===== src/rtl/rgb_to_grey_stream_pkg.sv =====
// Shared constants for the streaming RGB-to-grey converter: default sizes,
// channel weights, rounding constants and mode encodings.
package rgb_to_grey_stream_pkg;

  localparam int PIXEL_WIDTH_DEF  = 8;
  localparam int TOTAL_PIXELS_DEF = 65536;

  localparam int W601_R = 77;
  localparam int W601_G = 150;
  localparam int W601_B = 29;
  localparam int WAVG_R = 85;
  localparam int WAVG_G = 86;
  localparam int WAVG_B = 85;

  localparam int ROUND_HALF = 128;
  localparam int SHIFT      = 8;

  typedef enum logic [1:0] {
    MODE_LUMA = 2'd0,
    MODE_AVG  = 2'd1,
    MODE_MAX  = 2'd2,
    MODE_RSVD = 2'd3
  } mode_e;

endpackage


===== src/rtl/rgb_to_grey_stream_if.sv =====
// Pixel stream bus: RGB input beat with mode, grey output beat with frame markers.
interface rgb_to_grey_stream_if #(
  parameter int PIXEL_WIDTH = 8,
  parameter int CNT_W       = 16
);
  logic                   in_valid_i;
  logic                   in_ready_o;
  logic [PIXEL_WIDTH-1:0] r_i;
  logic [PIXEL_WIDTH-1:0] g_i;
  logic [PIXEL_WIDTH-1:0] b_i;
  logic [1:0]             mode_i;
  logic                   out_valid_o;
  logic                   out_ready_i;
  logic [PIXEL_WIDTH-1:0] grey_o;
  logic                   eof_o;
  logic [CNT_W-1:0]       pix_cnt_o;
  logic [15:0]            frame_cnt_o;

  modport slave (
    input  in_valid_i, r_i, g_i, b_i, mode_i, out_ready_i,
    output in_ready_o, out_valid_o, grey_o, eof_o, pix_cnt_o, frame_cnt_o
  );

  modport master (
    output in_valid_i, r_i, g_i, b_i, mode_i, out_ready_i,
    input  in_ready_o, out_valid_o, grey_o, eof_o, pix_cnt_o, frame_cnt_o
  );
endinterface


===== src/rtl/rgb_to_grey_stream_grey_weight_calc.sv =====
// Combinational arithmetic for the converter: weighted products / channel max
// (feeds S2), and round + saturate of the product sum (feeds S3).
module grey_weight_calc
  import rgb_to_grey_stream_pkg::*;
#(
  parameter int PIXEL_WIDTH = PIXEL_WIDTH_DEF
) (
  input  logic [PIXEL_WIDTH-1:0]        r_i,
  input  logic [PIXEL_WIDTH-1:0]        g_i,
  input  logic [PIXEL_WIDTH-1:0]        b_i,
  input  logic [1:0]                    mode_i,
  output logic [2:0][PIXEL_WIDTH+7:0]   prod_o,
  output logic [PIXEL_WIDTH-1:0]        max_o,
  output logic                          is_max_o,
  input  logic [2:0][PIXEL_WIDTH+7:0]   prod_i,
  input  logic [PIXEL_WIDTH-1:0]        max_i,
  input  logic                          is_max_i,
  output logic [PIXEL_WIDTH-1:0]        grey_o
);
  localparam int PW    = PIXEL_WIDTH;
  localparam int PRODW = PW + 8;
  localparam int SUMW  = PW + 10;
  localparam logic [SUMW-1:0] MAXV = SUMW'((1 << PW) - 1);

  logic [2:0][7:0]   w;
  logic [SUMW-1:0]   sum;
  logic [SUMW-1:0]   shifted;

  // Reserved mode falls through to luma weights.
  always_comb begin
    w = {8'(W601_B), 8'(W601_G), 8'(W601_R)};
    if (mode_e'(mode_i) == MODE_AVG) w = {8'(WAVG_B), 8'(WAVG_G), 8'(WAVG_R)};
    prod_o[0] = PRODW'(r_i) * PRODW'(w[0]);
    prod_o[1] = PRODW'(g_i) * PRODW'(w[1]);
    prod_o[2] = PRODW'(b_i) * PRODW'(w[2]);
    max_o = r_i;
    if (g_i > max_o) max_o = g_i;
    if (b_i > max_o) max_o = b_i;
    is_max_o = (mode_e'(mode_i) == MODE_MAX);
  end

  always_comb begin
    sum     = SUMW'(prod_i[0]) + SUMW'(prod_i[1]) + SUMW'(prod_i[2]) + SUMW'(ROUND_HALF);
    shifted = sum >> SHIFT;
    if (is_max_i)             grey_o = max_i;
    else if (shifted > MAXV)  grey_o = '1;
    else                      grey_o = shifted[PW-1:0];
  end

endmodule


===== src/rtl/rgb_to_grey_stream.sv =====
// Three-stage RGB-to-grey stream with global-enable backpressure and an
// output pixel/frame counter that flags the last pixel of each frame.
module rgb_to_grey_stream
  import rgb_to_grey_stream_pkg::*;
#(
  parameter int PIXEL_WIDTH  = PIXEL_WIDTH_DEF,
  parameter int TOTAL_PIXELS = TOTAL_PIXELS_DEF,
  parameter int CNT_W        = (TOTAL_PIXELS > 1) ? $clog2(TOTAL_PIXELS) : 1
) (
  input logic                 clk,
  input logic                 rst,
  rgb_to_grey_stream_if.slave s
);
  localparam int STAGES = 3;
  localparam int PW     = PIXEL_WIDTH;
  localparam int PRODW  = PW + 8;
  localparam logic [CNT_W-1:0] LAST = CNT_W'(TOTAL_PIXELS - 1);

  logic                  en;
  logic [STAGES:1]       vld_pipe_q, vld_pipe_d;
  logic [PW-1:0]         r_q, r_d, g_q, g_d, b_q, b_d;
  logic [1:0]            mode_q, mode_d;
  logic [2:0][PRODW-1:0] prod_q, prod_d, prod_c;
  logic [PW-1:0]         max_q, max_d, max_c;
  logic                  is_max_q, is_max_d, is_max_c;
  logic [PW-1:0]         grey_q, grey_d, grey_c;
  logic [CNT_W-1:0]      pix_cnt_q, pix_cnt_d;
  logic [15:0]           frame_cnt_q, frame_cnt_d;

  grey_weight_calc #(.PIXEL_WIDTH(PW)) u_calc (
    .r_i      (r_q),
    .g_i      (g_q),
    .b_i      (b_q),
    .mode_i   (mode_q),
    .prod_o   (prod_c),
    .max_o    (max_c),
    .is_max_o (is_max_c),
    .prod_i   (prod_q),
    .max_i    (max_q),
    .is_max_i (is_max_q),
    .grey_o   (grey_c)
  );

  // One enable stalls the whole pipe; S3 refills in the cycle it drains.
  always_comb begin
    en          = ~vld_pipe_q[STAGES] | s.out_ready_i;
    vld_pipe_d  = vld_pipe_q;
    r_d         = r_q;
    g_d         = g_q;
    b_d         = b_q;
    mode_d      = mode_q;
    prod_d      = prod_q;
    max_d       = max_q;
    is_max_d    = is_max_q;
    grey_d      = grey_q;
    pix_cnt_d   = pix_cnt_q;
    frame_cnt_d = frame_cnt_q;
    if (en) begin
      vld_pipe_d = {vld_pipe_q[STAGES-1:1], s.in_valid_i};
      r_d        = s.r_i;
      g_d        = s.g_i;
      b_d        = s.b_i;
      mode_d     = s.mode_i;
      prod_d     = prod_c;
      max_d      = max_c;
      is_max_d   = is_max_c;
      grey_d     = grey_c;
    end
    if (vld_pipe_q[STAGES] && s.out_ready_i) begin
      if (pix_cnt_q == LAST) begin
        pix_cnt_d   = '0;
        frame_cnt_d = frame_cnt_q + 16'd1;
      end else begin
        pix_cnt_d   = pix_cnt_q + CNT_W'(1);
      end
    end
  end

  always_ff @(posedge clk) begin
    if (rst) begin
      vld_pipe_q  <= '0;
      r_q         <= '0;
      g_q         <= '0;
      b_q         <= '0;
      mode_q      <= '0;
      prod_q      <= '0;
      max_q       <= '0;
      is_max_q    <= 1'b0;
      grey_q      <= '0;
      pix_cnt_q   <= '0;
      frame_cnt_q <= '0;
    end else begin
      vld_pipe_q  <= vld_pipe_d;
      r_q         <= r_d;
      g_q         <= g_d;
      b_q         <= b_d;
      mode_q      <= mode_d;
      prod_q      <= prod_d;
      max_q       <= max_d;
      is_max_q    <= is_max_d;
      grey_q      <= grey_d;
      pix_cnt_q   <= pix_cnt_d;
      frame_cnt_q <= frame_cnt_d;
    end
  end

  assign s.in_ready_o  = en;
  assign s.out_valid_o = vld_pipe_q[STAGES];
  assign s.grey_o      = grey_q;
  assign s.eof_o       = vld_pipe_q[STAGES] & (pix_cnt_q == LAST);
  assign s.pix_cnt_o   = pix_cnt_q;
  assign s.frame_cnt_o = frame_cnt_q;

endmodule


===== src/flat_wrapper.sv =====
// flat-port wrapper written by rule: the top's interface ports become plain ports
module rgb_to_grey_stream_flat import rgb_to_grey_stream_pkg::*;
#(
  parameter int PIXEL_WIDTH  = PIXEL_WIDTH_DEF,
  parameter int TOTAL_PIXELS = TOTAL_PIXELS_DEF,
  parameter int CNT_W        = (TOTAL_PIXELS > 1) ? $clog2(TOTAL_PIXELS) : 1
)
  (clk, rst, s_in_valid_i, s_r_i, s_g_i, s_b_i, s_mode_i, s_out_ready_i, s_in_ready_o, s_out_valid_o, s_grey_o, s_eof_o, s_pix_cnt_o, s_frame_cnt_o);
  rgb_to_grey_stream_if #(.PIXEL_WIDTH(PIXEL_WIDTH), .CNT_W(CNT_W)) s_i ();
  input logic clk;
  input logic rst;
  input wire logic [$bits(s_i.in_valid_i)-1:0] s_in_valid_i;
  input wire logic [$bits(s_i.r_i)-1:0] s_r_i;
  input wire logic [$bits(s_i.g_i)-1:0] s_g_i;
  input wire logic [$bits(s_i.b_i)-1:0] s_b_i;
  input wire logic [$bits(s_i.mode_i)-1:0] s_mode_i;
  input wire logic [$bits(s_i.out_ready_i)-1:0] s_out_ready_i;
  output wire logic [$bits(s_i.in_ready_o)-1:0] s_in_ready_o;
  output wire logic [$bits(s_i.out_valid_o)-1:0] s_out_valid_o;
  output wire logic [$bits(s_i.grey_o)-1:0] s_grey_o;
  output wire logic [$bits(s_i.eof_o)-1:0] s_eof_o;
  output wire logic [$bits(s_i.pix_cnt_o)-1:0] s_pix_cnt_o;
  output wire logic [$bits(s_i.frame_cnt_o)-1:0] s_frame_cnt_o;
  assign s_i.in_valid_i = s_in_valid_i;
  assign s_i.r_i = s_r_i;
  assign s_i.g_i = s_g_i;
  assign s_i.b_i = s_b_i;
  assign s_i.mode_i = s_mode_i;
  assign s_i.out_ready_i = s_out_ready_i;
  assign s_in_ready_o = s_i.in_ready_o;
  assign s_out_valid_o = s_i.out_valid_o;
  assign s_grey_o = s_i.grey_o;
  assign s_eof_o = s_i.eof_o;
  assign s_pix_cnt_o = s_i.pix_cnt_o;
  assign s_frame_cnt_o = s_i.frame_cnt_o;
  rgb_to_grey_stream #(.PIXEL_WIDTH(PIXEL_WIDTH), .TOTAL_PIXELS(TOTAL_PIXELS), .CNT_W(CNT_W)) u_core (.clk(clk), .rst(rst), .s(s_i));
endmodule

===== config.mk =====
export PLATFORM = ihp-sg13g2
export DESIGN_NAME = rgb_to_grey_stream_flat
export DESIGN_NICKNAME = d
export VERILOG_FILES = /design/src/rtl/rgb_to_grey_stream_pkg.sv /design/src/rtl/rgb_to_grey_stream_if.sv /design/src/rtl/rgb_to_grey_stream_grey_weight_calc.sv /design/src/rtl/rgb_to_grey_stream.sv /design/src/flat_wrapper.sv
export SDC_FILE = /design/constraint.sdc
export NUM_CORES = 1
export LEC_CHECK = 0
export ABC_AREA = 1
export BUFFER_PORTS_ARGS = -buffer_cell sg13g2_buf_2
export CAP_MARGIN = 10
export CORE_MARGIN = 17
export CORE_UTILIZATION = 60
export DETAILED_ROUTE_END_ITERATION = 10
export PLACE_DENSITY = 0.85
export SYNTH_ARGS = -nofsm -noshare
export SYNTH_HDL_FRONTEND = slang
export SYNTH_SLANG_ARGS = --single-unit

===== constraint.sdc =====
create_clock -name clk -period 6.55 [get_ports clk]
set_input_delay 1.31 -clock clk [delete_from_list [all_inputs] [get_ports clk]]
set_output_delay 1.31 -clock clk [all_outputs]
set_load 0.02 [all_outputs]

Yosys cells after proc, flatten, opt, wreduce, memory -nomap -nowiden
Index checks and enable logic that the tools add are counted.
{ "word_totals": {"register_bits": 126, "in_bits": 30, "output_inout_bits": 43} }
{ "classes": {"n_addsub": 5, "n_mul": 3, "magnitude_cmp": 3, "eq_ne": 3, "muxes": 6, "n_bitwise": 3, "reduce_logical": 2} }
{ "op_table": {"columns": ["cell", "count"], "rows": [
  ["8-bit by 8-bit multiplier with 16-bit output", 3],
  ["16-bit by 1-bit adder with 16-bit output, second input constant", 2],
  ["8-bit 2-to-1 mux", 4],
  ["23-bit 2-to-1 mux", 1],
  ["17-bit by 16-bit adder with 18-bit output", 1],
  ["18-bit by 8-bit adder with 18-bit output, second input constant", 1],
  ["16-bit by 16-bit adder with 17-bit output", 1],
  ["16-bit == test, second input constant", 1],
  ["8-bit > comparator", 2],
  ["16-bit 2-to-1 mux", 1],
  ["10-bit by 8-bit > comparator with 1-bit output, second input constant", 1],
  ["2-bit by 1-bit == test with 1-bit output, second input constant", 1],
  ["2-bit == test, second input constant", 1],
  ["2-bit AND reduction", 1],
  ["1-bit bitwise AND", 1],
  ["1-bit logical AND", 1],
  ["1-bit inverter", 1],
  ["1-bit bitwise OR", 1]
]} }

Depth between registers and ports, before layout
Gate-level depths: netlist of run 1.
{ "depth": {"depth_word": 6, "ltp_mapped": 27, "depth_no_buf": 26} }

Hierarchy
A second synthesis of run 1 with hierarchy kept.
{ "unflattened": {"hier_cells": 1618, "hier_area_um2": 19199.6} }
{ "by_module_without_submodules": {"columns": ["mod", "instances", "cells_per_inst", "area_each_um2", "seq_area_each_um2"], "rows": [
  ["rgb_to_grey_stream", 1, 615, 10109.8, 6172.6],
  ["grey_weight_calc", 1, 1003, 9089.8, 0.0]
]} }

Worst setup path after synthesis of run 1
No wires, ideal clock.
{ "synth_path": {"kind": "input to output", "startpoint": "input s_out_ready_i", "endpoint": "output s_in_ready_o", "arrival_time_ns": 1.846, "slack_ns": 3.394, "stages": 5, "path_cell_list": "nor2_1 -> buf_1 -> inv_1 -> buf_1 -> buf_1"} }
{ "synth_via": {"elab_chain_cells": 1} }
{ "synth_rtl": {"columns": ["item", "line", "text"], "rows": [
  ["start: declaration", "flat_wrapper.sv:17", "input wire logic [$bits(s_i.out_ready_i)-1:0] s_out_ready_i;"],
  ["1-bit bitwise OR", "rgb_to_grey_stream.sv:46", "en = ~vld_pipe_q[STAGES] | s.out_ready_i;"],
  ["end: declaration", "flat_wrapper.sv:18", "output wire logic [$bits(s_i.in_ready_o)-1:0] s_in_ready_o;"]
]} }
Every way passes these cells.

Worst setup path in the final report of run 1
Same ends and word-level chain as after synthesis.

==> metrics.cfg, run 1 <==
[clock_network]
hold_buffers = 0
htree_levels = 5
clk_pin_slew_ps = 30
cts_resized = 0
cts_made_buffers = 49
cts_tree = done
root_buffer = buf_8
numClockSinks = 123
cts_setup_buffers = 0
clock_latency_ps = 380
clockBufferDepth = 3

[floorplan]
floorplan.initialDensity_pct = 62.0
die_y_um = 209
die_w_um = 209
nWellTaps = 0
pin_count = 73
dieArea_mm2 = 0.0438
core_area_mm2 = 0.0297
rows = 45

[finish]
n_antenna_cell = 0
finalNetCount = 1804
fin_cells = 1777
areaGrowthSynthToFinish_pct = 16.1
fin_util_pct = 72.0
fillers = 1477
drive_above_1_share_pct = 9.06

[setup_path]
arrival_ps = 2050
crit_top_cell = buf_2
worstSetupStartpoint = s_out_ready_i
cpPeakStageDelay_ps = 290
path_max_fanout = 7
cp_data_required_time_ps = 5240
end_kind = output pin
crit_slowest_cell = nor2_1
path_cells = buf_2 > nor2_1 > inv_1 > buf_2
critical_path_class = in -> out
crit_family = buffers and inverters
timing.rr.start = u_core.mode_q[1]
path_buf_inv = 3
start_kind = primary input

[synth]
synth.yosys.warnings = 1
synth_cells = 1527
synth_cell_types = 34
syn-cell-area_mm2 = 0.0184
ys_seq_area_share_pct = 32.7
ys_seq_elements = 123
syn_avg_cell_area_um2 = 12.1

[pwr]
pwr-share-comb_pct = 24.2
p_int_mw = 2.14
switching_share_pct = 26.5
power_frac_clock_pct = 35.5
p_seq_share_pct = 40.3
pwr_density_cell_mw_per_mm2 = 136
vdd_drop_max_uv = 2010
p_leak_nw = 636
p_switching_mw = 0.771

[placement]
dp.cells = 1723
place_ws_ps = 3140
port_buffers = 72
gp_congestion = 0.520
dp_hpwl_um = 27700

[detailed_routing]
via_per_inst = 5.76
vias = 10229
avgRoutedWirePerCell_um = 20.2
routed_wl_um = 36000
routed-wl-metal3_um = 15600
drc = 0
postRouteAntennaNets = 0
drt_iter0_drc = 568
wl_metal2_um = 18000
metal4WireLength_um = 2200
first_pass_iters = 5

[global_routing]
grt_pass1_vias = 9951
track_usage_pct = 10.9
antenna_found_initial = 0
gr-total-overflow = 0
grt_pass1_wl_um = 58000
grt_max_degree = 17

[timing]
max_slew_margin_pct = 85.5
tns_ps = 0
drv_slew = 0
period_share_pct = 51.3
holdWs_ps = 297
worstMarginPinSlew_ps = 363
fin_worst_skew_ps = 22.0
hold_viol_final = 0
rsz0062_at_grt = false
setup_viol = 0
setup_slack_ps = 3190
min_period_ps = 3360
max_freq_mhz = 298
fanout_violations = 1

[run_status]
violations = fanout limit
status = complete, but fails checks

[worst_hold_path]
min_path_type = reg -> reg
min-delay-start = u_core.vld_pipe_q[2]

[run]
max_cap_violations = 0

## power by group through the flow
stage                     sequential [mW]  clock (mW)  combinational, mW
after floorplan                      1.16           0              0.564
after global placement               1.18           0              0.675
after detailed placement             1.18           0              0.695
after CTS                            1.17        1.03              0.700
after global routing                 1.18        1.08              0.791
final                                1.17        1.03              0.703
## cells in the final DEF (no fill, tap or decap), drive strengths merged
master  count
a21o        2
a21oi     155
a22oi       6
and2       17
and4        1
buf       190
dfrbpq    123
inv       149
nand2     319
nand2b     33
nand3      93
nand3b      6
nand4      10
nor2      166
nor2b      42
nor3       41
nor4        5
o21ai     131
or2         9
or3         1
tiehi     123
xnor2     112
xor2       43
## worst min-delay path: stages (launching register included)
cell and delay [ps]:
dfrbpq_1 170, inv_1 40, a21oi_1 50
## per-layer routing
layer | global-route usage [%] | share of wire [%] | vias to the layer above
Metal1 | - | - | 5378
Metal2 | 26.8 | 50 | 4526
Metal3 | 17.2 | 43 | 321
Metal4 | 0.562 | 6.1 | 4
Metal5 | 0.102 | 0.27 | -
## cell families (layout without fill, tap and decap cells)
logic type / after synthesis / count (layout) / share of synthesized area (%)
other: 1 / 123 / 0.0394
AOI/OAI and AO/OA: 294 / 294 / 14.7
and+or+nand+nor: 743 / 743 / 32.8
xor gates and xnor gates: 155 / 155 / 12.2
DFF: 123 / 123 / 32.7
buffers and inverters: 211 / 339 / 7.55
## sequential cells by signal, summed over array words and instances, names as in the netlist
signal and count:
u_core.mode_q 2, u_core.prod_q 45, u_core.s.grey_o 8, u_core.max_q 8
u_core.r_q 8, u_core.s.frame_cnt_o 16, u_core.is_max_q 1, u_core.s.pix_cnt_o 16
u_core.g_q 8, u_core.b_q 8, u_core.vld_pipe_q 3
## worst paths after layout
path | endpoint | slack [ps] | depth (start not counted)
min | u_core.vld_pipe_q[2] | 300 | 2
min reg2reg | u_core.vld_pipe_q[2] | 300 | 2
max reg2reg | u_core.prod_q[45] | 3830 | 25
max | s_in_ready_o | 3190 | 4
## cell usage after synthesis
cell type	count	share of area [%]
nand3_1	93	4.6
or2_1	9	0.44
a21oi_1	152	7.5
inv_4	1	0.059
nand2_2	16	0.95
nor2b_2	7	0.48
nand2b_2	2	0.16
or3_1	1	0.069
nor3_2	2	0.18
inv_1	140	4.1
buf_4	8	0.63
xor2_1	43	3.4
nand3b_1	6	0.41
tiehi	1	0.039
xnor2_1	112	8.8
inv_2	3	0.12
nor2b_1	35	1.7
o21ai_1	131	6.5
and4_1	1	0.079
nor2_1	160	6.3
nand2_1	303	12
nand4_1	10	0.59
a22oi_1	6	0.35
buf_8	2	0.26
buf_1	46	1.8
nor2_2	6	0.35
nand2b_1	31	1.5
a21oi_2	3	0.24
dfrbpq_1	123	33
nor3_1	39	1.9
a21o_1	2	0.14
nor4_1	5	0.30
and2_1	17	0.84
buf_2	11	0.54
## area by class of cell
class | instances | area (um2) | area share (%)
repair buffers | 141 | 1150 | 5.39
clock buffers | 49 | 1500 | 7.03
clock inverters | 5 | 27.2 | 0.127
flip-flops and latches | 123 | 6030 | 28.2
multi-input cells | 1192 | 11000 | 51.4
inverters | 144 | 795 | 3.71
tie cells | 123 | 893 | 4.17
## stage by stage
step | power [mW] | cell area [um2]
5_1_grt | 3.05 | 21400
3_5_place_dp | 1.88 | 19900
6_report | 2.91 | 21400
3_3_place_gp | 1.85 | 19900
2_1_floorplan | 1.73 | 19300
4_1_cts | 2.91 | 21400
Note: power is estimated with default switching activity, not from simulation.
==> run 2: changes to the inputs <==
Settings changed: ABC_AREA 1 to 0, CORE_UTILIZATION 60 to 58.
Clock period 6.55 ns to 2.75 ns, I/O delays scaled along.
==> metrics.cfg, run 2 <==
[synth]
synth_compound_area_share_pct = 19.0
yosys-top-cells-area = dfrbpq_1 25%, xnor2_1 7.9%, nand2_1 7.7%
syn-cell-area_mm2 = 0.0237
synthTopCellsByCount = 250 x nand2_1, 191 x nor2_1, 173 x a21oi_1
synth_cells = 1884
synthMuxAreaShare_pct = 3.77
synth_xor_area_share_pct = 11.6
yosys.area.top_type = dfrbpq_1
synth.most_common_cell = nand2_1
ys_seq_elements = 123
synth_cell_types = 40
synth_ff_type = dfrbpq_1
syn_avg_cell_area_um2 = 12.6
synth-simple-area-share_pct = 28.5
ys_seq_area_share_pct = 25.5
yosys.area.top_type_share_pct = 25.5
synth_comb_area_leader = simple AND/OR/NAND/NOR gates
synth.yosys.warnings = 1

[timing]
min_period_ps = 2470
holdWs_ps = 301
setup_viol = 0
fanout_violations = 1
fin_worst_skew_ps = 8.74
drv_slew = 0
worstMarginPinSlew_ps = 379
rsz0062_at_grt = false
setup_slack_ps = 275
tns_ps = 0
max_slew_margin_pct = 84.9
period_share_pct = 90.0
hold_viol_final = 0
max_freq_mhz = 404

[setup_path]
end_kind = flop
path_max_fanout = 5
start_kind = flop
worstSetupStartpoint = u_core.prod_q[22]
arrival_ps = 2700
cp_data_required_time_ps = 2970
timing.rr.start = u_core.prod_q[22]
critical_path_class = reg -> reg

[placement]
place_ws_ps = 243
port_buffers = 72
gp_congestion = 0.536
dpl_cell_area_mm2 = 0.0241
dp_hpwl_um = 39800
dp.cells = 2037

[pwr]
vdd_drop_max_uv = 5660
pwr_density_cell_mw_per_mm2 = 272
p_leak_nw = 1010
fin_total_pwr_mw = 6.99

[clock_network]
cts_tree = done
hold_buffers = 0
root_buffer = buf_8
clk_pin_slew_ps = 30
cts_made_buffers = 49
numClockSinks = 123
clock_latency_ps = 370
htree_levels = 5
clockBufferDepth = 3

[finish]
largest_register = u_core.prod_q
drive_above_1_share_pct = 7.27
final_cell_mix = 250 x nand2_1, 191 x nor2_1, 173 x a21oi_1
fin_util_pct = 64.8
n_antenna_cell = 0
fin_area_mm2 = 0.0257
fin_cells = 2092
finalNetCount = 2119
layout_commonest_cell = nand2_1
fillers = 2075
areaGrowthSynthToFinish_pct = 8.47
largest_reg_flops = 45

[global_routing]
antenna_found_initial = 0
grt_pass1_vias = 12791
track_usage_pct = 11.9
grt_pass1_wl_um = 80800
gr-total-overflow = 0
grt_max_degree = 17

[floorplan]
die_w_um = 236
core_area_mm2 = 0.0396
nWellTaps = 0
pin_count = 73
rows = 52
dieArea_mm2 = 0.0557
die_y_um = 236
floorplan.initialDensity_pct = 59.7

[run_status]
status = complete, but fails checks
violations = fanout limit

[detailed_routing]
routed_wl_um = 51000
routed-wl-metal3_um = 22800
avgRoutedWirePerCell_um = 24.4
metal4WireLength_um = 3880
drt_iter0_drc = 920
wl_metal2_um = 24300
via_per_inst = 6.42
drc = 0
postRouteAntennaNets = 0
vias = 13434
first_pass_iters = 5

[worst_hold_path]
min-delay-start = u_core.s.grey_o[5]
min_path_type = reg -> reg

[run]
max_cap_violations = 0

==> run 2: cell types whose count changed in the layout (fill, tap and decap cells not counted), sizes merged, moves of 20 or more <==
cell / delta
a22oi: +28
o21ai: +35
a21oi: +20
inv: -80
mux2: +47
buf: +110
a221oi: +42
nor3: +20
nand2: -67
a21o: +30
nor2: +30
==> run 2: final cells by class <==
class	count	area, um2	area share, %
inverters	64	357	1.39
tie cells	123	893	3.48
clock inverters	5	27.2	0.106
multi-input cells	1477	14900	58.0
clock buffers	49	1500	5.86
flip-flops and latches	123	6030	23.5
repair buffers	251	1980	7.73
==> run 2: worst paths after layout <==
| kind | endpoint | slack [ps] | cells after the start |
|---|---|---|---|
| min | u_core.s.grey_o[5] | 300 | 2 |
| max | u_core.s.grey_o[2] | 280 | 11 |
| max reg2reg | u_core.s.grey_o[2] | 280 | 11 |
| min reg2reg | u_core.s.grey_o[5] | 300 | 2 |
==> run 2: worst max-delay path, stage by stage (launching register included) <==
cell and delay [ps]:
dfrbpq_1 240, xnor2_1 180, xnor2_1 250, mux2_1 220
a221oi_1 170, a221oi_1 190, or2_2 230, a22oi_1 200
a221oi_1 130, o21ai_1 250, nor2_2 110, a221oi_1 160
==> run 2: kinds of logic (layout without fill, tap and decap cells) <==
family | Yosys count | after routing
AOI/OAI and AO/OA | 449 | 449
muxes | 48 | 48
buffers and inverters | 283 | 369
DFF | 123 | 123
xor gates and xnor gates | 189 | 189
and+or+nand+nor | 791 | 791
other | 1 | 123
==> run 2: timing repair <==
item / in CTS / in global routing
setup endpoints to repair: 0 / 2
endpoints found under the hold margin: 0 / 0
gates resized for setup: 0 / 0
setup buffers: 0 / 1
==> run 2: layer usage <==
| layer | part of all wire (%) | GRT usage (%) | vias to the layer above |
|---|---|---|---|
| Metal2 | 48 | 29.3 | 6077 |
| Metal5 | 0.094 | 0 | - |
| Metal3 | 45 | 19.0 | 621 |
| Metal4 | 7.6 | 0.583 | 6 |
| Metal1 | - | - | 6730 |
==> run 2: report_power, final <==
part / switching [mW] / internal, mW
logic: 1.06 / 0.706
clock network: 0.746 / 1.73
registers: 0.122 / 2.63
total: 1.92 / 5.06
==> run 3: changes to the inputs <==
Settings changed: CTS_BUF_LIST set to sg13g2_buf_2.
==> metrics.cfg, run 3 (synthesized netlist as in run 2, its figures left out) <==
[global_routing]
track_usage_pct = 11.7
grt_pass1_wl_um = 79200
grt_max_degree = 17
grt_pass1_vias = 12717
antenna_found_initial = 1
gr-total-overflow = 0

[placement]
dp_hpwl_um = 39800
gp_congestion = 0.536
port_buffers = 72

[floorplan]
floorplan.initialDensity_pct = 59.7
rows = 52
die_w_um = 236
die_y_um = 236
nWellTaps = 0
dieArea_mm2 = 0.0557
pin_count = 73
core_area_mm2 = 0.0396

[setup_path]
r2r_setup_slack_ps = 280
r2r_end = u_core.prod_q[43]
critical_path_class = reg -> reg
path_cells = nor2b_2 > nor2_1 > a21oi_1 > xnor2_1 > mux2_1 > o21ai_1 > a22oi_1 > o21ai_1 > a21oi_1 > or4_1 > and4_1
ff2ff_path_depth = 11
start_kind = flop
path_max_fanout = 6
crit_slowest_cell = xnor2_1
arrival_ps = 2790
end_kind = flop
timing.rr.start = u_core.mode_q[0]
cp_data_required_time_ps = 3070
cpPeakStageDelay_ps = 320

[clock_network]
numClockSinks = 123
cts_tree = done
root_buffer = buf_2
cts_resized = 0
clockBufferDepth = 3
htree_levels = 5
clock_latency_ps = 450
clk_pin_slew_ps = 80
cts_made_buffers = 49

[pwr]
pwr-share-comb_pct = 32.5
vdd_drop_max_uv = 5730
p_switching_mw = 1.68
fin_total_pwr_mw = 5.35
switching_share_pct = 31.4
power_frac_clock_pct = 16.5
p_seq_share_pct = 51.0
p_leak_nw = 1030
pwr_density_cell_mw_per_mm2 = 217
p_int_mw = 3.67

[detailed_routing]
vias = 13348
via_per_inst = 6.38
drt_iter0_drc = 1005
postRouteAntennaNets = 0
routed_wl_um = 49900
first_pass_iters = 5
drc = 0
avgRoutedWirePerCell_um = 23.8

[finish]
final_cell_mix = 250 x nand2_1, 191 x nor2_1, 173 x a21oi_1
largest_register = u_core.prod_q
largest_reg_flops = 45
n_antenna_cell = 0
areaGrowthSynthToFinish_pct = 3.99
drive_above_1_share_pct = 7.27
finalNetCount = 2119
layout_commonest_cell = nand2_1

[timing]
fin_worst_skew_ps = 36.3
tns_ps = 0
holdWs_ps = 269
min_period_ps = 2470
setup_viol = 0
rsz0062_at_grt = false
drv_slew = 0
hold_viol_final = 0
fanout_violations = 1
worstMarginPinSlew_ps = 352
period_share_pct = 89.8
max_slew_margin_pct = 86.0
max_freq_mhz = 405

[run_status]
status = complete, but fails checks
violations = fanout limit

[worst_hold_path]
holdPathEnd = u_core.b_q[5]
min-delay-start = s_b_i[5]
min_path_type = in -> reg
whs_path_depth = 3

[run]
max_cap_violations = 0

==> run 3: cell count changes in the layout (fill, tap and decap cells not counted) <==
cell and change:
buf_2 +49, buf_8 -33, buf_16 -16
==> run 3: critical path, delay by kind of cell, from the launching register on <==
kind,cells,cell delay [ps]
flops,1,240
simple gates,4,620
mux,1,250
compound gates,5,900
xor+xnor,1,320
==> run 3: power groups by stage <==
| stage | combinational (mW) | clock [mW] | sequential, mW |
|---|---|---|---|
| floorplan | 1.48 | 0 | 2.70 |
| global placement | 1.64 | 0 | 2.76 |
| detailed placement | 1.70 | 0 | 2.77 |
| CTS | 1.71 | 0.876 | 2.73 |
| global route | 1.92 | 0.967 | 2.74 |
| finish | 1.74 | 0.884 | 2.73 |
==> run 3: through the flow <==
stage | std cells | util (%) | setup WS (ps) | cell area (um2)
5_1_grt | 2092 | 62.1 | 85.2 | 24600
3_3_place_gp | 2037 | 60.9 | 304 | 24100
6_report | 2092 | 62.1 | 281 | 24600
4_1_cts | 2091 | 62.1 | 225 | 24600
2_1_floorplan | 2006 | - | 184 | 24500
3_5_place_dp | 2037 | 60.9 | 243 | 24100
==> run 3: how the worst max path moves through the flow <==
stage                          start  slack (ps)                        to
finish              u_core.mode_q[0]         280         u_core.prod_q[43]
global route        u_core.mode_q[0]          90         u_core.prod_q[43]
CTS                    u_core.r_q[4]         220         u_core.prod_q[13]
detailed placement     u_core.r_q[4]         240         u_core.prod_q[13]
global placement       s_out_ready_i         300  u_core.s.frame_cnt_o[15]
floorplan              s_out_ready_i         180  u_core.s.frame_cnt_o[15]
==> run 3: metal layers <==
| layer | part of all wire [%] | vias up | wire, um | global-route usage [%] |
|---|---|---|---|---|
| Metal3 | 45 | 625 | 22600 | 19.0 |
| Metal5 | 0.18 | - | 91 | 0 |
| Metal4 | 7.3 | 14 | 3660 | 0.707 |
| Metal1 | - | 6722 | - | - |
| Metal2 | 47 | 5987 | 23500 | 28.0 |
==> run 3: what timing repair did <==
action,CTS,global route
endpoints found under the hold margin,0,0
setup endpoints to repair,0,2
hold buffers,0,0
setup buffers,0,1
==> run 3: cell type report <==
cell class                 instances  area (um2)
clock buffer                      49         445
clock inverter                     5        27.2
timing repair buffer             251        1980
sequential                       123        6030
inverter                          64         357
tie                              123         893
multi-input combinational       1477       14900
fill                            2205       15000
